Note: the PDK is modified. The flow below ran on IHP SG13G2 with a modified .lib file, in which the cells' delays, pin capacitances and power were randomly rescaled. The results are therefore not those of the original IHP SG13G2. The other PDK files (.lef, .gds, wire RC) are unchanged.

[src/rtl/serial_deaccumulator_if.sv]
// Bus bundle for serial_deaccumulator: preset/load controls, the subtrahend,
// and the registered running value with its done/busy/borrow status.
// master drives the controls and observes the results; slave is the block.
interface serial_deaccumulator_if #(
  parameter int N = 8
);
  logic         preset_en;
  logic [N-1:0] preset_data;
  logic         load_input;
  logic [N-1:0] input_data;
  logic [N-1:0] diff_out;
  logic         done;
  logic         busy;
  logic         borrow_out;

  modport master (
    output preset_en, preset_data, load_input, input_data,
    input  diff_out, done, busy, borrow_out
  );

  modport slave (
    input  preset_en, preset_data, load_input, input_data,
    output diff_out, done, busy, borrow_out
  );
endinterface

[src/rtl/serial_deaccumulator.sv]
// serial_deaccumulator: bit-serial running subtractor.
// The running value (diff_out) is the minuend. Each accepted load subtracts
// input_data one bit per cycle, LSB first, then commits the result in a
// final cycle with a one-cycle done pulse.
// Optional feature: define SERIAL_DEACC_SATURATE_EN to clamp an underflowing
// result to zero instead of wrapping modulo 2^N (borrow_out is 1 either way).
module serial_deaccumulator #(
  parameter int N = 8
) (
  input  logic                  clk,
  input  logic                  reset,
  serial_deaccumulator_if.slave bus
);

  localparam int IW = (N > 1) ? $clog2(N) : 1;
  localparam logic [IW-1:0] LAST_IDX = IW'(N - 1);

  typedef enum logic [1:0] {IDLE, SUB, COMMIT} state_t;

  state_t        state;
  logic [N-1:0]  a_shift;     // remaining minuend bits, current bit at [0]
  logic [N-1:0]  b_shift;     // remaining subtrahend bits, current bit at [0]
  logic [N-1:0]  result;      // difference bits shifted in from the top
  logic [IW-1:0] bit_idx;
  logic          borrow;      // borrow into the current bit
  logic [N-1:0]  diff_out;
  logic          done;
  logic          borrow_out;

  logic a_bit;
  logic b_bit;
  logic d_bit;
  logic bout_bit;

  // One-bit full subtractor on the current operand bits
  assign a_bit    = a_shift[0];
  assign b_bit    = b_shift[0];
  assign d_bit    = a_bit ^ b_bit ^ borrow;
  assign bout_bit = (~a_bit & b_bit) | (~a_bit & borrow) | (b_bit & borrow);

  assign bus.diff_out   = diff_out;
  assign bus.done       = done;
  assign bus.borrow_out = borrow_out;
  assign bus.busy       = (state != IDLE);

  // Control FSM plus operand/result datapath; preset overrides any operation
  always_ff @(posedge clk or posedge reset) begin
    if (reset) begin
      state      <= IDLE;
      a_shift    <= '0;
      b_shift    <= '0;
      result     <= '0;
      bit_idx    <= '0;
      borrow     <= 1'b0;
      diff_out   <= '0;
      done       <= 1'b0;
      borrow_out <= 1'b0;
    end else begin
      done <= 1'b0;
      if (bus.preset_en) begin
        diff_out   <= bus.preset_data;
        borrow_out <= 1'b0;
        state      <= IDLE;
      end else begin
        case (state)
          IDLE: begin
            if (bus.load_input) begin
              a_shift <= diff_out;
              b_shift <= bus.input_data;
              result  <= '0;
              bit_idx <= '0;
              borrow  <= 1'b0;
              state   <= SUB;
            end
          end
          SUB: begin
            a_shift <= a_shift >> 1;
            b_shift <= b_shift >> 1;
            result  <= {d_bit, result[N-1:1]};
            borrow  <= bout_bit;
            bit_idx <= bit_idx + IW'(1);
            if (bit_idx == LAST_IDX) begin
              state <= COMMIT;
            end
          end
          COMMIT: begin
`ifdef SERIAL_DEACC_SATURATE_EN
            diff_out <= borrow ? '0 : result;
`else
            diff_out <= result;
`endif
            borrow_out <= borrow;
            done       <= 1'b1;
            state      <= IDLE;
          end
          default: begin
            state <= IDLE;
          end
        endcase
      end
    end
  end

endmodule

[src/flat_wrapper.sv]
// flat-port wrapper written by rule: the top's interface ports become plain ports
module serial_deaccumulator_flat 
#(
  parameter int N = 8
)
  (clk, reset, bus_preset_en, bus_preset_data, bus_load_input, bus_input_data, bus_diff_out, bus_done, bus_busy, bus_borrow_out);
  serial_deaccumulator_if #(.N(N)) bus_i ();
  input  logic clk;
  input  logic reset;
  input wire logic [$bits(bus_i.preset_en)-1:0] bus_preset_en;
  input wire logic [$bits(bus_i.preset_data)-1:0] bus_preset_data;
  input wire logic [$bits(bus_i.load_input)-1:0] bus_load_input;
  input wire logic [$bits(bus_i.input_data)-1:0] bus_input_data;
  output wire logic [$bits(bus_i.diff_out)-1:0] bus_diff_out;
  output wire logic [$bits(bus_i.done)-1:0] bus_done;
  output wire logic [$bits(bus_i.busy)-1:0] bus_busy;
  output wire logic [$bits(bus_i.borrow_out)-1:0] bus_borrow_out;
  assign bus_i.preset_en = bus_preset_en;
  assign bus_i.preset_data = bus_preset_data;
  assign bus_i.load_input = bus_load_input;
  assign bus_i.input_data = bus_input_data;
  assign bus_diff_out = bus_i.diff_out;
  assign bus_done = bus_i.done;
  assign bus_busy = bus_i.busy;
  assign bus_borrow_out = bus_i.borrow_out;
  serial_deaccumulator #(.N(N)) u_core (.clk(clk), .reset(reset), .bus(bus_i));
endmodule
[config.mk]
export PLATFORM = ihp-sg13g2
export DESIGN_NAME = serial_deaccumulator_flat
export DESIGN_NICKNAME = d
export VERILOG_FILES = /design/src/rtl/serial_deaccumulator_if.sv /design/src/rtl/serial_deaccumulator.sv /design/src/flat_wrapper.sv
export SDC_FILE = /design/constraint.sdc
export NUM_CORES = 1
export LEC_CHECK = 0
export BUFFER_PORTS_ARGS = -buffer_cell sg13g2_buf_2
export CORE_ASPECT_RATIO = 1.2
export CORE_MARGIN = 20
export CORE_UTILIZATION = 58
export CTS_BUF_LIST = sg13g2_buf_4
export DETAILED_ROUTE_END_ITERATION = 16
export GPL_TIMING_DRIVEN = 0
export LIB_FILES = /design/modified/sg13g2_stdcell_typ_1p20V_25C.lib
export PLACE_DENSITY = 0.84
export SETUP_SLACK_MARGIN = 0.02
export SYNTH_ARGS = -nofsm -noshare
export SYNTH_HDL_FRONTEND = slang
export SYNTH_SLANG_ARGS = --single-unit
[constraint.sdc]
create_clock -name clk -period 2.91 [get_ports clk]
set_clock_uncertainty 0.05 [all_clocks]
set_input_delay 0.291 -clock clk [delete_from_list [all_inputs] [get_ports clk]]
set_output_delay 0.291 -clock clk [all_outputs]
set_load 0.03 [all_outputs]
[ihp-sg13g2_excerpts/config.mk]
# Some lines of ihp-sg13g2/config.mk
# A value set with ?= is a default, which the design's own settings replace.
export DONT_USE_CELLS += \
sg13g2_lgcp_1 \
sg13g2_sighold \
sg13g2_slgcp_1 \
sg13g2_dfrbp_2
export IO_PLACER_V ?= Metal2
export IO_PLACER_H ?= Metal3
export CORE_MARGIN ?= 17.5
export PLACE_DENSITY ?= 0.65
export MIN_ROUTING_LAYER    ?= Metal2
export MAX_ROUTING_LAYER    ?= Metal5
[ihp-sg13g2_excerpts/tech.lef]
# Some lines of ihp-sg13g2/lef/sg13g2_tech.lef
LAYER Metal2
  TYPE ROUTING ;
  DIRECTION VERTICAL ;
  PITCH 0.48 ;
  WIDTH 0.20 ;
END Metal2
LAYER Metal3
  TYPE ROUTING ;
  DIRECTION HORIZONTAL ;
  PITCH 0.42 ;
  WIDTH 0.20 ;
END Metal3
LAYER Metal4
  TYPE ROUTING ;
  DIRECTION VERTICAL ;
  PITCH 0.48 ;
  WIDTH 0.20 ;
END Metal4
LAYER Metal5
  TYPE ROUTING ;
  DIRECTION HORIZONTAL ;
  PITCH 0.42 ;
  WIDTH 0.20 ;
END Metal5
# Some lines of ihp-sg13g2/lef/sg13g2_stdcell.lef
SITE CoreSite
  CLASS CORE ;
  SIZE 0.48 BY 3.78 ;
END CoreSite
[ihp-sg13g2_excerpts/setRC.tcl]
# Some lines of ihp-sg13g2/setRC.tcl
# kohm/um and pF/um, for estimates until the routed wires are extracted.
set_layer_rc -layer Metal2 -resistance 2.53519E-03 -capacitance 1.69121E-04
set_layer_rc -layer Metal3 -resistance 1.54329E-03 -capacitance 1.82832E-04
set_layer_rc -layer Metal4 -resistance 6.31424E-04 -capacitance 1.66454E-04
set_layer_rc -layer Metal5 -resistance 6.84051E-04 -capacitance 8.57431E-05
set_wire_rc -signal -resistance 2.07259E-03 -capacitance 1.73072E-04
set_wire_rc -clock -resistance 2.48603E-03 -capacitance 1.44812E-04
[ihp-sg13g2_excerpts/modified/cells.lib]
/* modified .lib: these are not the original PDK's values */
/* Excerpt of the modified library that the flow read. It holds, for a selection of cell families,
   the type with the most instances after synthesis (run 1). It also covers part of the worst setup
   path after layout (run 1). Some of that path's arcs have their delay table, with only the index
   points near the path's slews and loads. Of an arc's conditions, only those that set its delay on
   the path are kept. Further tables are examples, with their first few index points only.
   Everything else is left out. */
/* /design/modified/sg13g2_stdcell_typ_1p20V_25C.lib (modified) */
library (sg13g2_stdcell_typ_1p20V_25C) {
  delay_model : table_lookup;
  capacitive_load_unit (1,pf);
  leakage_power_unit : "1pW";
  time_unit : "1ns";
  voltage_unit : "1V";
  input_threshold_pct_fall : 50;
  input_threshold_pct_rise : 50;
  nom_voltage : 1.2;
  output_threshold_pct_fall : 50;
  output_threshold_pct_rise : 50;
  slew_lower_threshold_pct_fall : 20;
  slew_lower_threshold_pct_rise : 20;
  slew_upper_threshold_pct_fall : 80;
  slew_upper_threshold_pct_rise : 80;
  power_lut_template (POWER_7x7ds1) {
    variable_1 : input_transition_time;
    variable_2 : total_output_net_capacitance;
  }
  lu_table_template (TIMING_DELAY_7x7ds1) {
    variable_1 : input_net_transition;
    variable_2 : total_output_net_capacitance;
  }
  power_lut_template (passive_POWER_7x1ds1) {
    variable_1 : input_transition_time;
  }
  cell (sg13g2_a221oi_1) {
    area : 14.5152;
    cell_leakage_power : 222.577;
    pin (Y) {
      direction : "output";
      function : "!((A1*A2)+(B1*B2)+C1)";
      max_capacitance : 0.3;
      timing () {
        related_pin : "A1";
        timing_sense : negative_unate;
        timing_type : combinational;
        cell_rise (TIMING_DELAY_7x7ds1) {
          index_1 ("0.0186, 0.0966");
          index_2 ("0.001, 0.0234, 0.039");
          values ( \
            "0.123876, 0.356526, 0.516108", \
            "0.156759, 0.391848, 0.551827" \
          );
        }
      }
    }
    pin (A1) {
      direction : "input";
      capacitance : 0.00379718;
    }
    pin (A2) {
      direction : "input";
      capacitance : 0.00384316;
    }
    pin (B1) {
      direction : "input";
      capacitance : 0.0037434;
    }
    pin (B2) {
      direction : "input";
      capacitance : 0.00386636;
    }
    pin (C1) {
      direction : "input";
      capacitance : 0.00365555;
    }
  }
  cell (sg13g2_and2_1) {
    area : 9.072;
    cell_leakage_power : 100.455;
    pin (X) {
      direction : "output";
      function : "(A*B)";
      max_capacitance : 0.3;
      timing () {
        related_pin : "A";
        timing_sense : positive_unate;
        timing_type : combinational;
        cell_rise (TIMING_DELAY_7x7ds1) {
          index_1 ("0.0186, 0.0966, 0.174");
          index_2 ("0.001, 0.0234, 0.039");
          values ( \
            "0.0921535, 0.187764, 0.248511", \
            "0.136897, 0.233861, 0.294502", \
            "0.166259, 0.264371, 0.325327" \
          );
        }
      }
    }
    pin (A) {
      direction : "input";
      capacitance : 0.00221203;
    }
    pin (B) {
      direction : "input";
      capacitance : 0.00220642;
    }
  }
  cell (sg13g2_buf_8) {
    area : 23.5872;
    cell_leakage_power : 699.617;
    pin (X) {
      direction : "output";
      function : "A";
      max_capacitance : 2.4;
      timing () {
        related_pin : "A";
        timing_sense : positive_unate;
        timing_type : combinational;
        cell_fall (TIMING_DELAY_7x7ds1) {
          index_1 ("0.0186, 0.0966, 0.174");
          index_2 ("0.001, 0.1872");
          values ( \
            "0.0970828, 0.198019", \
            "0.154305, 0.257105", \
            "0.192403, 0.298535" \
          );
        }
      }
    }
    pin (A) {
      direction : "input";
      capacitance : 0.0077092;
    }
  }
  cell (sg13g2_dfrbpq_1) {
    area : 48.9888;
    cell_leakage_power : 724.933;
    pin (Q) {
      direction : "output";
      function : "IQ";
      max_capacitance : 0.3;
      timing () {
        related_pin : "CLK";
        timing_sense : non_unate;
        timing_type : rising_edge;
        cell_fall (TIMING_DELAY_7x7ds1) {
          index_1 ("0.0186, 0.0966");
          index_2 ("0.0234, 0.039");
          values ( \
            "0.294856, 0.343661", \
            "0.348063, 0.39706" \
          );
        }
      }
    }
    pin (CLK) {
      direction : "input";
      capacitance : 0.00252041;
      internal_power () {
        rise_power (passive_POWER_7x1ds1) {
          index_1 ("0.0186, 0.0966");
          values ( \
            "0.0112677, 0.0108737" \
          );
        }
      }
    }
    pin (D) {
      direction : "input";
      capacitance : 0.00129185;
    }
    pin (RESET_B) {
      direction : "input";
      capacitance : 0.00462886;
    }
    ff (IQ,IQN) {
      clear : "RESET_B'";
      clocked_on : "CLK";
      next_state : "D";
    }
  }
  cell (sg13g2_inv_1) {
    area : 5.4432;
    cell_leakage_power : 93.8748;
    pin (Y) {
      direction : "output";
      function : "!(A)";
      max_capacitance : 0.3;
      timing () {
        related_pin : "A";
        timing_sense : negative_unate;
        timing_type : combinational;
        cell_rise (TIMING_DELAY_7x7ds1) {
          index_1 ("0.0186, 0.0966, 0.174");
          index_2 ("0.001, 0.0234");
          values ( \
            "0.0255002, 0.105272", \
            "0.0493934, 0.15795", \
            "0.0613295, 0.199677" \
          );
        }
      }
    }
    pin (A) {
      direction : "input";
      capacitance : 0.00295347;
    }
  }
  cell (sg13g2_mux2_1) {
    area : 18.144;
    cell_leakage_power : 359.655;
    pin (X) {
      direction : "output";
      function : "(!S*A0)+(S*A1)";
      max_capacitance : 0.3;
      timing () {
        related_pin : "S";
        timing_sense : negative_unate;
        timing_type : combinational;
        when : "(A0 * !A1)";
        cell_fall (TIMING_DELAY_7x7ds1) {
          index_1 ("0.3294, 0.6408, 1.263");
          index_2 ("0.001, 0.0234, 0.039");
          values ( \
            "0.275252, 0.356408, 0.401055", \
            "0.330153, 0.411339, 0.456102", \
            "0.406193, 0.488262, 0.532977" \
          );
        }
      }
      internal_power () {
        related_pin : "S";
        rise_power (POWER_7x7ds1) {
          index_1 ("0.0186, 0.0966, 0.174");
          index_2 ("0.001, 0.0234");
          values ( \
            "0.010166, 0.0105923", \
            "0.0100637, 0.0104683", \
            "0.0100287, 0.0103541" \
          );
        }
      }
    }
    pin (A0) {
      direction : "input";
      capacitance : 0.00339227;
    }
    pin (A1) {
      direction : "input";
      capacitance : 0.00351922;
    }
    pin (S) {
      direction : "input";
      capacitance : 0.00616138;
    }
  }
  cell (sg13g2_nand3_1) {
    area : 9.072;
    cell_leakage_power : 121.187;
    pin (Y) {
      direction : "output";
      function : "!(A*B*C)";
      max_capacitance : 0.3;
      timing () {
        related_pin : "A";
        timing_sense : negative_unate;
        timing_type : combinational;
        cell_rise (TIMING_DELAY_7x7ds1) {
          index_1 ("0.0186, 0.0966");
          index_2 ("0.001, 0.0234, 0.039");
          values ( \
            "0.0281805, 0.0983259, 0.145889", \
            "0.0542236, 0.145605, 0.194697" \
          );
        }
      }
    }
    pin (A) {
      direction : "input";
      capacitance : 0.00348452;
    }
    pin (B) {
      direction : "input";
      capacitance : 0.00364148;
    }
    pin (C) {
      direction : "input";
      capacitance : 0.0036048;
    }
  }
  cell (sg13g2_nor2_2) {
    area : 10.8864;
    pin (Y) {
      direction : "output";
      function : "!(A+B)";
      max_capacitance : 0.3;
      timing () {
        related_pin : "A";
        timing_sense : negative_unate;
        timing_type : combinational;
        cell_rise (TIMING_DELAY_7x7ds1) {
          index_1 ("0.174, 0.3294, 0.6408");
          index_2 ("0.0234, 0.039, 0.0648");
          values ( \
            "0.247524, 0.322746, 0.440708", \
            "0.305664, 0.392181, 0.520548", \
            "0.390626, 0.500697, 0.653257" \
          );
        }
      }
    }
    pin (A) {
      direction : "input";
      capacitance : 0.00522299;
    }
    pin (B) {
      direction : "input";
      capacitance : 0.00504389;
    }
  }
  cell (sg13g2_nor2b_1) {
    area : 9.072;
    cell_leakage_power : 143.284;
    pin (Y) {
      direction : "output";
      function : "!(A+!B_N)";
      max_capacitance : 0.3;
    }
    pin (A) {
      direction : "input";
      capacitance : 0.00263113;
    }
    pin (B_N) {
      direction : "input";
      capacitance : 0.00203934;
    }
  }
  cell (sg13g2_o21ai_1) {
    area : 9.072;
    cell_leakage_power : 145.636;
    pin (Y) {
      direction : "output";
      function : "!((A1+A2)*B1)";
      max_capacitance : 0.3;
      timing () {
        related_pin : "A1";
        timing_sense : negative_unate;
        timing_type : combinational;
        cell_rise (TIMING_DELAY_7x7ds1) {
          index_1 ("0.0186, 0.0966");
          index_2 ("0.001, 0.0234, 0.039");
          values ( \
            "0.0955833, 0.319787, 0.473307", \
            "0.136348, 0.366126, 0.520051" \
          );
        }
      }
      internal_power () {
        related_pin : "B1";
        rise_power (POWER_7x7ds1) {
          index_1 ("0.0186, 0.0966, 0.174");
          index_2 ("0.001, 0.0234, 0.039");
          values ( \
            "0.00157079, 0.00204713, 0.00204006", \
            "0.00142854, 0.00182821, 0.00186435", \
            "0.00156606, 0.00169404, 0.00182051" \
          );
        }
      }
    }
    pin (A1) {
      direction : "input";
      capacitance : 0.00421444;
    }
    pin (A2) {
      direction : "input";
      capacitance : 0.00417575;
    }
    pin (B1) {
      direction : "input";
      capacitance : 0.00401204;
    }
  }
  cell (sg13g2_or2_1) {
    area : 9.072;
    pin (X) {
      direction : "output";
      function : "(A+B)";
      max_capacitance : 0.3;
      timing () {
        related_pin : "B";
        timing_sense : positive_unate;
        timing_type : combinational;
        cell_fall (TIMING_DELAY_7x7ds1) {
          index_1 ("0.0966, 0.174");
          index_2 ("0.001, 0.0234");
          values ( \
            "0.160449, 0.249725", \
            "0.191277, 0.282613" \
          );
        }
      }
    }
    pin (A) {
      direction : "input";
      capacitance : 0.0021725;
    }
    pin (B) {
      direction : "input";
      capacitance : 0.00202147;
    }
  }
  cell (sg13g2_or4_1) {
    area : 14.5152;
    cell_leakage_power : 115.421;
    pin (X) {
      direction : "output";
      function : "(A+B+C+D)";
      max_capacitance : 0.3;
    }
    pin (A) {
      direction : "input";
      capacitance : 0.00227731;
    }
    pin (B) {
      direction : "input";
      capacitance : 0.00219749;
    }
    pin (C) {
      direction : "input";
      capacitance : 0.00216866;
    }
    pin (D) {
      direction : "input";
      capacitance : 0.00209642;
    }
  }
  cell (sg13g2_xnor2_1) {
    area : 14.5152;
    cell_leakage_power : 148.023;
    pin (Y) {
      direction : "output";
      function : "!(A^B)";
      max_capacitance : 0.3;
      timing () {
        related_pin : "A";
        timing_sense : non_unate;
        timing_type : combinational;
        cell_rise (TIMING_DELAY_7x7ds1) {
          index_1 ("0.0186, 0.0966, 0.174");
          index_2 ("0.001, 0.0234, 0.039");
          values ( \
            "0.0652753, 0.223698, 0.331616", \
            "0.0983254, 0.2623, 0.370655", \
            "0.118857, 0.29564, 0.404932" \
          );
        }
      }
    }
    pin (A) {
      direction : "input";
      capacitance : 0.00494718;
    }
    pin (B) {
      direction : "input";
      capacitance : 0.00447771;
    }
  }
}
# results with the modified .lib
# Word level (Yosys, flattened, before mapping)
# Index checks and enable logic that the tools add are counted.
# word_totals
input_bits	20
wordCells	51
out_inout_bits	11
reg_bits	40
# classes
n_reduce_logical	6
n_eq_ne	6
add_sub_neg	1
n_mux	20
bitwise	9
# op_table
op	n
8-bit one-hot mux with 2 select lines	3
8-bit 2-to-1 mux	5
2-bit 2-to-1 mux	3
3-bit one-hot mux with 2 select lines	1
2-bit nonzero test	3
1-bit 2-to-1 mux	5
2-bit one-hot mux with 2 select lines	1
3-bit by 1-bit adder with 3-bit output, second input constant	1
1-bit bitwise AND	3
3-bit == test, second input constant	1
3-bit 2-to-1 mux	1
3-bit by 2-bit != test with 1-bit output, second input constant	1
3-bit != test, second input constant	1
3-bit AND reduction	1
2-bit by 1-bit == test with 1-bit output, second input constant	1
2-bit == test, second input constant	1
2-bit zero test	1
2-bit != test, second input constant	1
1-bit NOT	2
1-bit OR	2
1-bit one-hot mux with 2 select lines	1
2-bit AND reduction	1
1-bit bitwise XOR	2

# Logic depth before layout (Yosys ltp)
# Gate-level depths: netlist (run 1).
# logic_depth
word_depth	5
depth_mapped	5
mapped_depth_nobuf	3

# Least setup slack after synthesis (run 1)
# Ideal clock, no wire load.
# synth_path
kind	reg-to-reg
start	reg u_core.state[1]
end	reg u_core.b_shift[0]
path_stages_with_launch	6
required_ns	2.684
slack_ns	1.449
path_buffers	2
period_less_slack_ns	1.461
setup_time_ns	0.176
arrival_ns	1.235
cell_sequence	dfrbpq_1 -> or2_1 -> buf_8 -> nor2_2 -> buf_8 -> mux2_1
# synth_between
elab_chain_len	3
word_cells_on_any_way	6
cone_classes	eq/ne: 2; mux: 1; reduce/logical: 3
# synth_rtl
item	line	rtl
start: declaration	serial_deaccumulator.sv:20	state_t state;
start signal: assignment	serial_deaccumulator.sv:49	state <= IDLE;
start signal: assignment	serial_deaccumulator.sv:63	state <= IDLE;
start signal: assignment	serial_deaccumulator.sv:73	state <= SUB;
2-bit by 1-bit == test with 1-bit output or 2-bit zero test (tied branches)	serial_deaccumulator.sv:65	case (state)
2-bit nonzero test (no source line) or 2-bit != test (tied branches)	n/a	
3-bit AND reduction (no source line)	n/a	
end signal: assignment	serial_deaccumulator.sv:69	b_shift <= bus.input_data;
end signal: assignment	serial_deaccumulator.sv:78	b_shift <= b_shift >> 1;
end: declaration	serial_deaccumulator.sv:22	logic [N-1:0] b_shift;
# Several ways; a longest one is shown, not always the timed one.
# A chain may end at the register's enable or synchronous reset.

# Worst setup path after layout (run 1)
# layout_path
start	reg u_core.state[1]
end	reg u_core.b_shift[1]
# The elaborated chain is that of the path after synthesis.

# The excerpt's cells in the synthesized netlist (run 1)
# synth_cell_usage
cell	n	total_area_um2
mux2_1	45	816.5
dfrbpq_1	40	1959.6
o21ai_1	19	172.4
inv_1	14	76.2
nand3_1	5	45.4
nor2b_1	4	36.3
buf_8	3	70.8
a221oi_1	3	43.5
nor2_2	3	32.7
and2_1	2	18.1
or4_1	1	14.5
xnor2_1	1	14.5
or2_1	1	9.1
other types (8)	16	152.4
total	157	3461.9

# Worst setup path after layout (run 1), arc by arc
# With extracted wires. A load is pins plus wire; the timer also models wire resistance, so a delay can differ from the table's value at that load.
# layout_launch
kind	reg-to-reg
launch_clock_arrival_ns	0.3574
# layout_path_arcs
cell	arc	edge_in_out	wire_delay_in_ns	input_slew_ns	load_pF	arc_delay_ns	t_out_ns
dfrbpq_1	CLK to Q	rise to fall	0.0000	0.0608	0.0252	0.3291	0.6864
or2_1	B to X	fall to fall	0.0001	0.1170	0.0089	0.2002	0.8868
buf_8	A to X	fall to fall	0.0001	0.0616	0.0153	0.1365	1.0233
buf_1	A to X	fall to fall	0.0001	0.0349	0.0436	0.2462	1.2696
nor2_2	A to Y	fall to rise	0.0005	0.2147	0.0355	0.3228	1.5928
buf_8	A to X	rise to rise	0.0009	0.2702	0.0209	0.2290	1.8226
buf_1	A to X	rise to rise	0.0000	0.0546	0.0647	0.3785	2.2012
mux2_1	S to X	rise to fall	0.0007	0.4112	0.0047	0.3031	2.5050
# layout_capture
arrival_ns	2.5051
required_ns	3.0606
slack_ns	0.5555

# results with the modified .lib
==> results.py, run 1 <==
metrics = {
    "floorplan": {
        "die_area_um2": 13800,
        "core_um2": 5560,
        "die_x_um": 111,
        "io_pins": 31,
        "tap_cells": 0,
        "die_h_um": 125,
        "initial_core_util_pct": 62.2,
        "rows": 21,
    },
    "synthesis": {
        "synthesis.nets": 177,
        "synth_top_area_share_pct": 56.6,
        "synthCells": 157,
        "synth_area_leaders": "dfrbpq_1, mux2_1, o21ai_1",
        "ys_ff_latch": 40,
        "yosysTopAreaCell": "dfrbpq_1",
        "netlist_area_um2": 3460,
        "syn_avg_cell_area_um2": 22.1,
        "yosysWarningCount": 1,
        "ys_seq_area_share_pct": 56.6,
        "synthDistinctLibCells": 21,
    },
    "hold_path": {
        "hold_end": "u_core.bus.done",
        "hp-class": "input port to flop",
        "hold_depth": 2,
        "hold_start": "bus_preset_en",
    },
    "clock_network": {
        "cts_tree": "done",
        "cts_buffer_depth": 2,
        "numCtsBuffers": 9,
        "clock_latency_ps": 360,
        "hold_buffers": 0,
        "htreeDepth": 3,
        "postCtsSetupRepairBufs": 0,
        "cts.sinks": 40,
        "cts_root_buffer": "buf_4",
        "cts_resized": 0,
        "clk_pin_slew_ps": 60,
    },
    "drt": {
        "drtPass1Iterations": 4,
        "initialDrtViolationCount": 71,
        "ant_nets": 0,
        "avgViaCountPerCell": 6.26,
        "metal2_length_mm": 3.40,
        "metal4WireLength_um": 184,
        "via_count": 1314,
        "wire_per_inst_um": 28.6,
        "routed_wl_mm": 6.01,
        "wl_metal3_mm": 2.42,
        "drc": 0,
    },
    "final_layout": {
        "diodes": 0,
        "final_cell_area_um2": 3970,
        "mostFrequentLayoutCells": "mux2_1, dfrbpq_1, buf_2",
        "final_common_cell": "mux2_1",
        "stdcell_count": 210,
        "seqCellArea_um2": 1960,
        "syn_to_final_growth_pct": 14.6,
        "fillers": 244,
        "multi_input_area_um2": 1320,
        "nNetsFinal": 232,
        "drive_above_1_share_pct": 22.9,
    },
    "grt": {
        "grt_first_pass_wirelength_mm": 9.52,
        "grt_max_degree": 9,
        "antenna_found_initial": 0,
        "overflow": 0,
        "grt_pass1_vias": 1461,
        "track_usage_pct": 6.36,
    },
    "sta": {
        "final_hold_viol_count": 0,
        "fmax_mhz": 425,
        "maxSlewViolCount": 0,
        "tns_ps": 0,
        "worstMarginPinSlew_ps": 465,
        "drv_fanout": 0,
        "slew_headroom_pct": 81.4,
        "min_period_over_period_pct": 80.9,
        "fin_hold_ws_ps": 104,
        "setup_viol": 0,
        "period_minus_slack_ps": 2350,
        "rsz0062_at_grt": "false",
    },
    "setup_path": {
        "slowest_delay_ps": 380,
        "r2r_end": "u_core.b_shift[1]",
        "path_buf_inv": 4,
        "r2r_setup_slack_ps": 560,
        "timing.rr.start": "u_core.state[1]",
        "crit_fanout": 8,
        "critPathCaptureType": "flop",
        "slowest_stage": "buf_1",
        "reg2regPathDepth": 7,
        "path_cells": "or2_1 > buf_8 > buf_1 > nor2_2 > buf_8 > buf_1 > mux2_1",
        "cp_top_family": "buffers and inverters",
        "worstPathArrival_ps": 2510,
        "worstSetupPathType": "flop to flop",
        "critPathRequiredTime_ps": 3060,
        "start_kind": "flop",
    },
    "pwr": {
        "leakage_nw": 131,
        "powerDensity_nw_per_um2": 347,
        "finalPower_mw": 1.38,
        "ir_drop_uv": 2110,
    },
    "run_status": {
        "status": "completed",
    },
    "placed_design": {
        "routabilityCongestion": 0.490,
        "place_area_um2": 3840,
        "dp_hpwl_mm": 4.70,
        "io_buffer_count": 30,
        "place_inst": 201,
    },
    "job": {
        "maxCapViolations": 0,
    },
}
metal layers:
metal   global-route usage [%]  share of wire, %  up-vias
Metal1                       -                 -      689
Metal2                    17.5                57      596
Metal3                    8.94                40       29
Metal4                   0.139               3.1        0
Metal5                       0                 0        -
stage by stage:
step	utilization (%)	worst slack (ps)
2_1_floorplan	-	1430
3_3_place_gp	67.1	1040
3_5_place_dp	68.9	495
4_1_cts	71.3	559
5_1_grt	71.3	449
6_report	71.3	556
Yosys cell counts (all sizes together):
cell type  instances
nand4              4
xnor2              1
nand3              5
nor2               5
dfrbpq            40
o21ai             19
buf                7
nand2b             2
and2               2
or4                1
nor2b              4
mux2              45
or2                1
nand2              3
inv               14
xor2               1
a221oi             3
registers in the layout, summed over array words and instances, names as in the netlist:
| register | flops |
|---|---|
| u_core.bus.diff_out | 8 |
| u_core.b_shift | 8 |
| u_core.bit_idx | 3 |
| u_core.bus.borrow_out | 1 |
| u_core.borrow | 1 |
| u_core.state | 2 |
| u_core.a_shift | 8 |
| u_core.bus.done | 1 |
| u_core.result | 8 |
cell type report:
class | instances | area share (%)
multi-input cells | 96 | 33.2
flip-flops and latches | 40 | 49.4
plain buffers | 7 | 2.79
clock buffers | 9 | 3.29
repair buffers | 44 | 9.42
inverters | 14 | 1.92
power breakdown:
part           internal [mW]  switching [mW]
Combinational          0.115          0.0866
Clock                  0.144           0.112
Sequential             0.871          0.0465
Total                   1.13           0.245
cell families after synthesis:
family                 synth area share (%)
multiplexers                           23.6
AO/OA/AOI/OAI                          6.24
XOR/XNOR                              0.839
AND/OR/NAND/NOR                        7.34
buffers and inverters                  5.40
flip-flops                             56.6
how the worst max path moves through the flow:
stage                         start                 to  slack [ps]  cells after the start
floorplan                     reset  u_core.a_shift[0]        1430                      1
global placement              reset    u_core.state[0]        1040                      2
detailed placement    bus_preset_en  u_core.b_shift[1]         490                      8
CTS                 u_core.state[1]  u_core.a_shift[0]         560                      7
global route        u_core.state[1]  u_core.b_shift[2]         450                      7
finish              u_core.state[1]  u_core.b_shift[1]         560                      7
(Power assumes the default switching activity.)
==> inputs of run 2 (changes only) <==
- clock period: 2.91 -> 2.2 ns (I/O delays scaled with it)
# results with the modified .lib
==> results.py, run 2 (synthesis gave the netlist of run 1 again) <==
metrics = {
    "sta": {
        "fmax_mhz": 480,
        "period_minus_slack_ps": 2080,
        "worstMarginPinSlew_ps": 486,
        "setup_viol": 0,
        "final_hold_viol_count": 0,
        "slew_headroom_pct": 80.6,
        "min_period_over_period_pct": 94.7,
        "drv_fanout": 0,
        "rsz0062_at_grt": "false",
        "maxSlewViolCount": 0,
    },
    "setup_path": {
        "critPathRequiredTime_ps": 2350,
        "reg2regPathDepth": 7,
        "worstSetupPathType": "flop to flop",
        "start_kind": "flop",
        "critPathCaptureType": "flop",
        "r2r_setup_slack_ps": 120,
        "crit_fanout": 8,
        "worstPathArrival_ps": 2240,
        "timing.rr.start": "u_core.state[1]",
        "r2r_end": "u_core.a_shift[6]",
    },
    "placed_design": {
        "io_buffer_count": 30,
        "dp_hpwl_mm": 4.70,
        "routabilityCongestion": 0.490,
        "place_inst": 201,
    },
    "floorplan": {
        "die_x_um": 111,
        "die_area_um2": 13800,
        "rows": 21,
        "io_pins": 31,
        "tap_cells": 0,
        "die_h_um": 125,
        "initial_core_util_pct": 62.2,
        "core_um2": 5560,
    },
    "clock_network": {
        "numCtsBuffers": 9,
        "cts_buffer_depth": 2,
        "cts_root_buffer": "buf_4",
        "cts_tree": "done",
        "htreeDepth": 3,
        "hold_buffers": 0,
        "cts.sinks": 40,
        "clk_pin_slew_ps": 60,
        "clock_latency_ps": 360,
    },
    "pwr": {
        "ir_drop_uv": 2800,
        "leakage_nw": 131,
        "powerDensity_nw_per_um2": 456,
    },
    "drt": {
        "ant_nets": 0,
        "routed_wl_mm": 6.06,
        "avgViaCountPerCell": 6.33,
        "wire_per_inst_um": 28.6,
        "initialDrtViolationCount": 49,
        "metal4WireLength_um": 120,
        "wl_metal3_mm": 2.44,
        "via_count": 1341,
        "metal2_length_mm": 3.50,
        "drtPass1Iterations": 4,
        "drc": 0,
    },
    "final_layout": {
        "syn_to_final_growth_pct": 15.3,
        "drive_above_1_share_pct": 24.1,
        "diodes": 0,
        "mostFrequentLayoutCells": "mux2_1, dfrbpq_1, buf_2",
        "final_common_cell": "mux2_1",
        "stdcell_count": 212,
        "post-route-util_pct": 71.8,
        "nNetsFinal": 234,
    },
    "hold_path": {
        "hold_start": "bus_preset_en",
        "hold_depth": 2,
        "hold_end": "u_core.bus.done",
        "hp-class": "input port to flop",
    },
    "grt": {
        "antenna_found_initial": 0,
        "track_usage_pct": 6.38,
        "grt_max_degree": 9,
        "grt_pass1_vias": 1466,
        "grt_first_pass_wirelength_mm": 9.56,
        "overflow": 0,
    },
    "job": {
        "maxCapViolations": 0,
    },
    "run_status": {
        "status": "completed",
    },
}
## run 2: worst max-delay path: stages (launching register included)
cell and delay (ps):
dfrbpq_1 330, or2_1 200, buf_8 140, buf_1 250, nor2_2 270, buf_8 210
buf_2 240, mux2_1 250
## run 2: how the worst max path moves through the flow
stage / slack, ps / from / cells past startpoint / end
after floorplan: 740 / u_core.state[1] / 5 / u_core.b_shift[0]
after global placement: 400 / reset / 2 / u_core.state[0]
after detailed placement: -140 / bus_preset_en / 8 / u_core.b_shift[1]
after CTS: 80 / u_core.state[1] / 7 / u_core.a_shift[0]
after global routing: 30 / u_core.state[1] / 7 / u_core.a_shift[6]
final: 120 / u_core.state[1] / 7 / u_core.a_shift[6]
## run 2: through the flow
step | total power [mW] | cell area (µm²) | TNS (ps) | hold slack (ps) | setup WS, ps
after floorplan | 1.41 | 3460 | 0 | 254 | 739
after detailed placement | 1.50 | 3840 | -1250 | 382 | -144
after CTS | 1.82 | 3980 | 0 | 30.5 | 80.4
final | 1.82 | 3990 | 0 | 30.2 | 116
after global placement | 1.47 | 3730 | 0 | 377 | 403
after global routing | 1.87 | 3990 | 0 | 14.9 | 31.6
## run 2: layer usage
layer / part of all wire [%] / global-route usage (%)
Metal2: 58 / 17.7
Metal3: 40 / 8.97
Metal4: 2.0 / 0
Metal5: 0 / 0
## run 2: what timing repair did
item / CTS / global route
pin swaps: 1 / 1
gates resized for setup: 2 / 2
hold endpoints to repair: 0 / 0
setup buffers: 1 / 1
endpoints found under the setup margin: 14 / 9
## run 2: power breakdown
part	switching [mW]	total (mW)	internal, mW
logic	0.115	0.270	0.155
clock network	0.148	0.339	0.190
registers	0.0607	1.21	1.15
## run 2: cell type report
class / instances / area, µm²
fillers: 241 / 1570
plain buffers: 7 / 111
flip-flops and latches: 40 / 1960
inverters: 14 / 76.2
multi-input cells: 96 / 1320
repair buffers: 46 / 399
clock buffers: 9 / 131
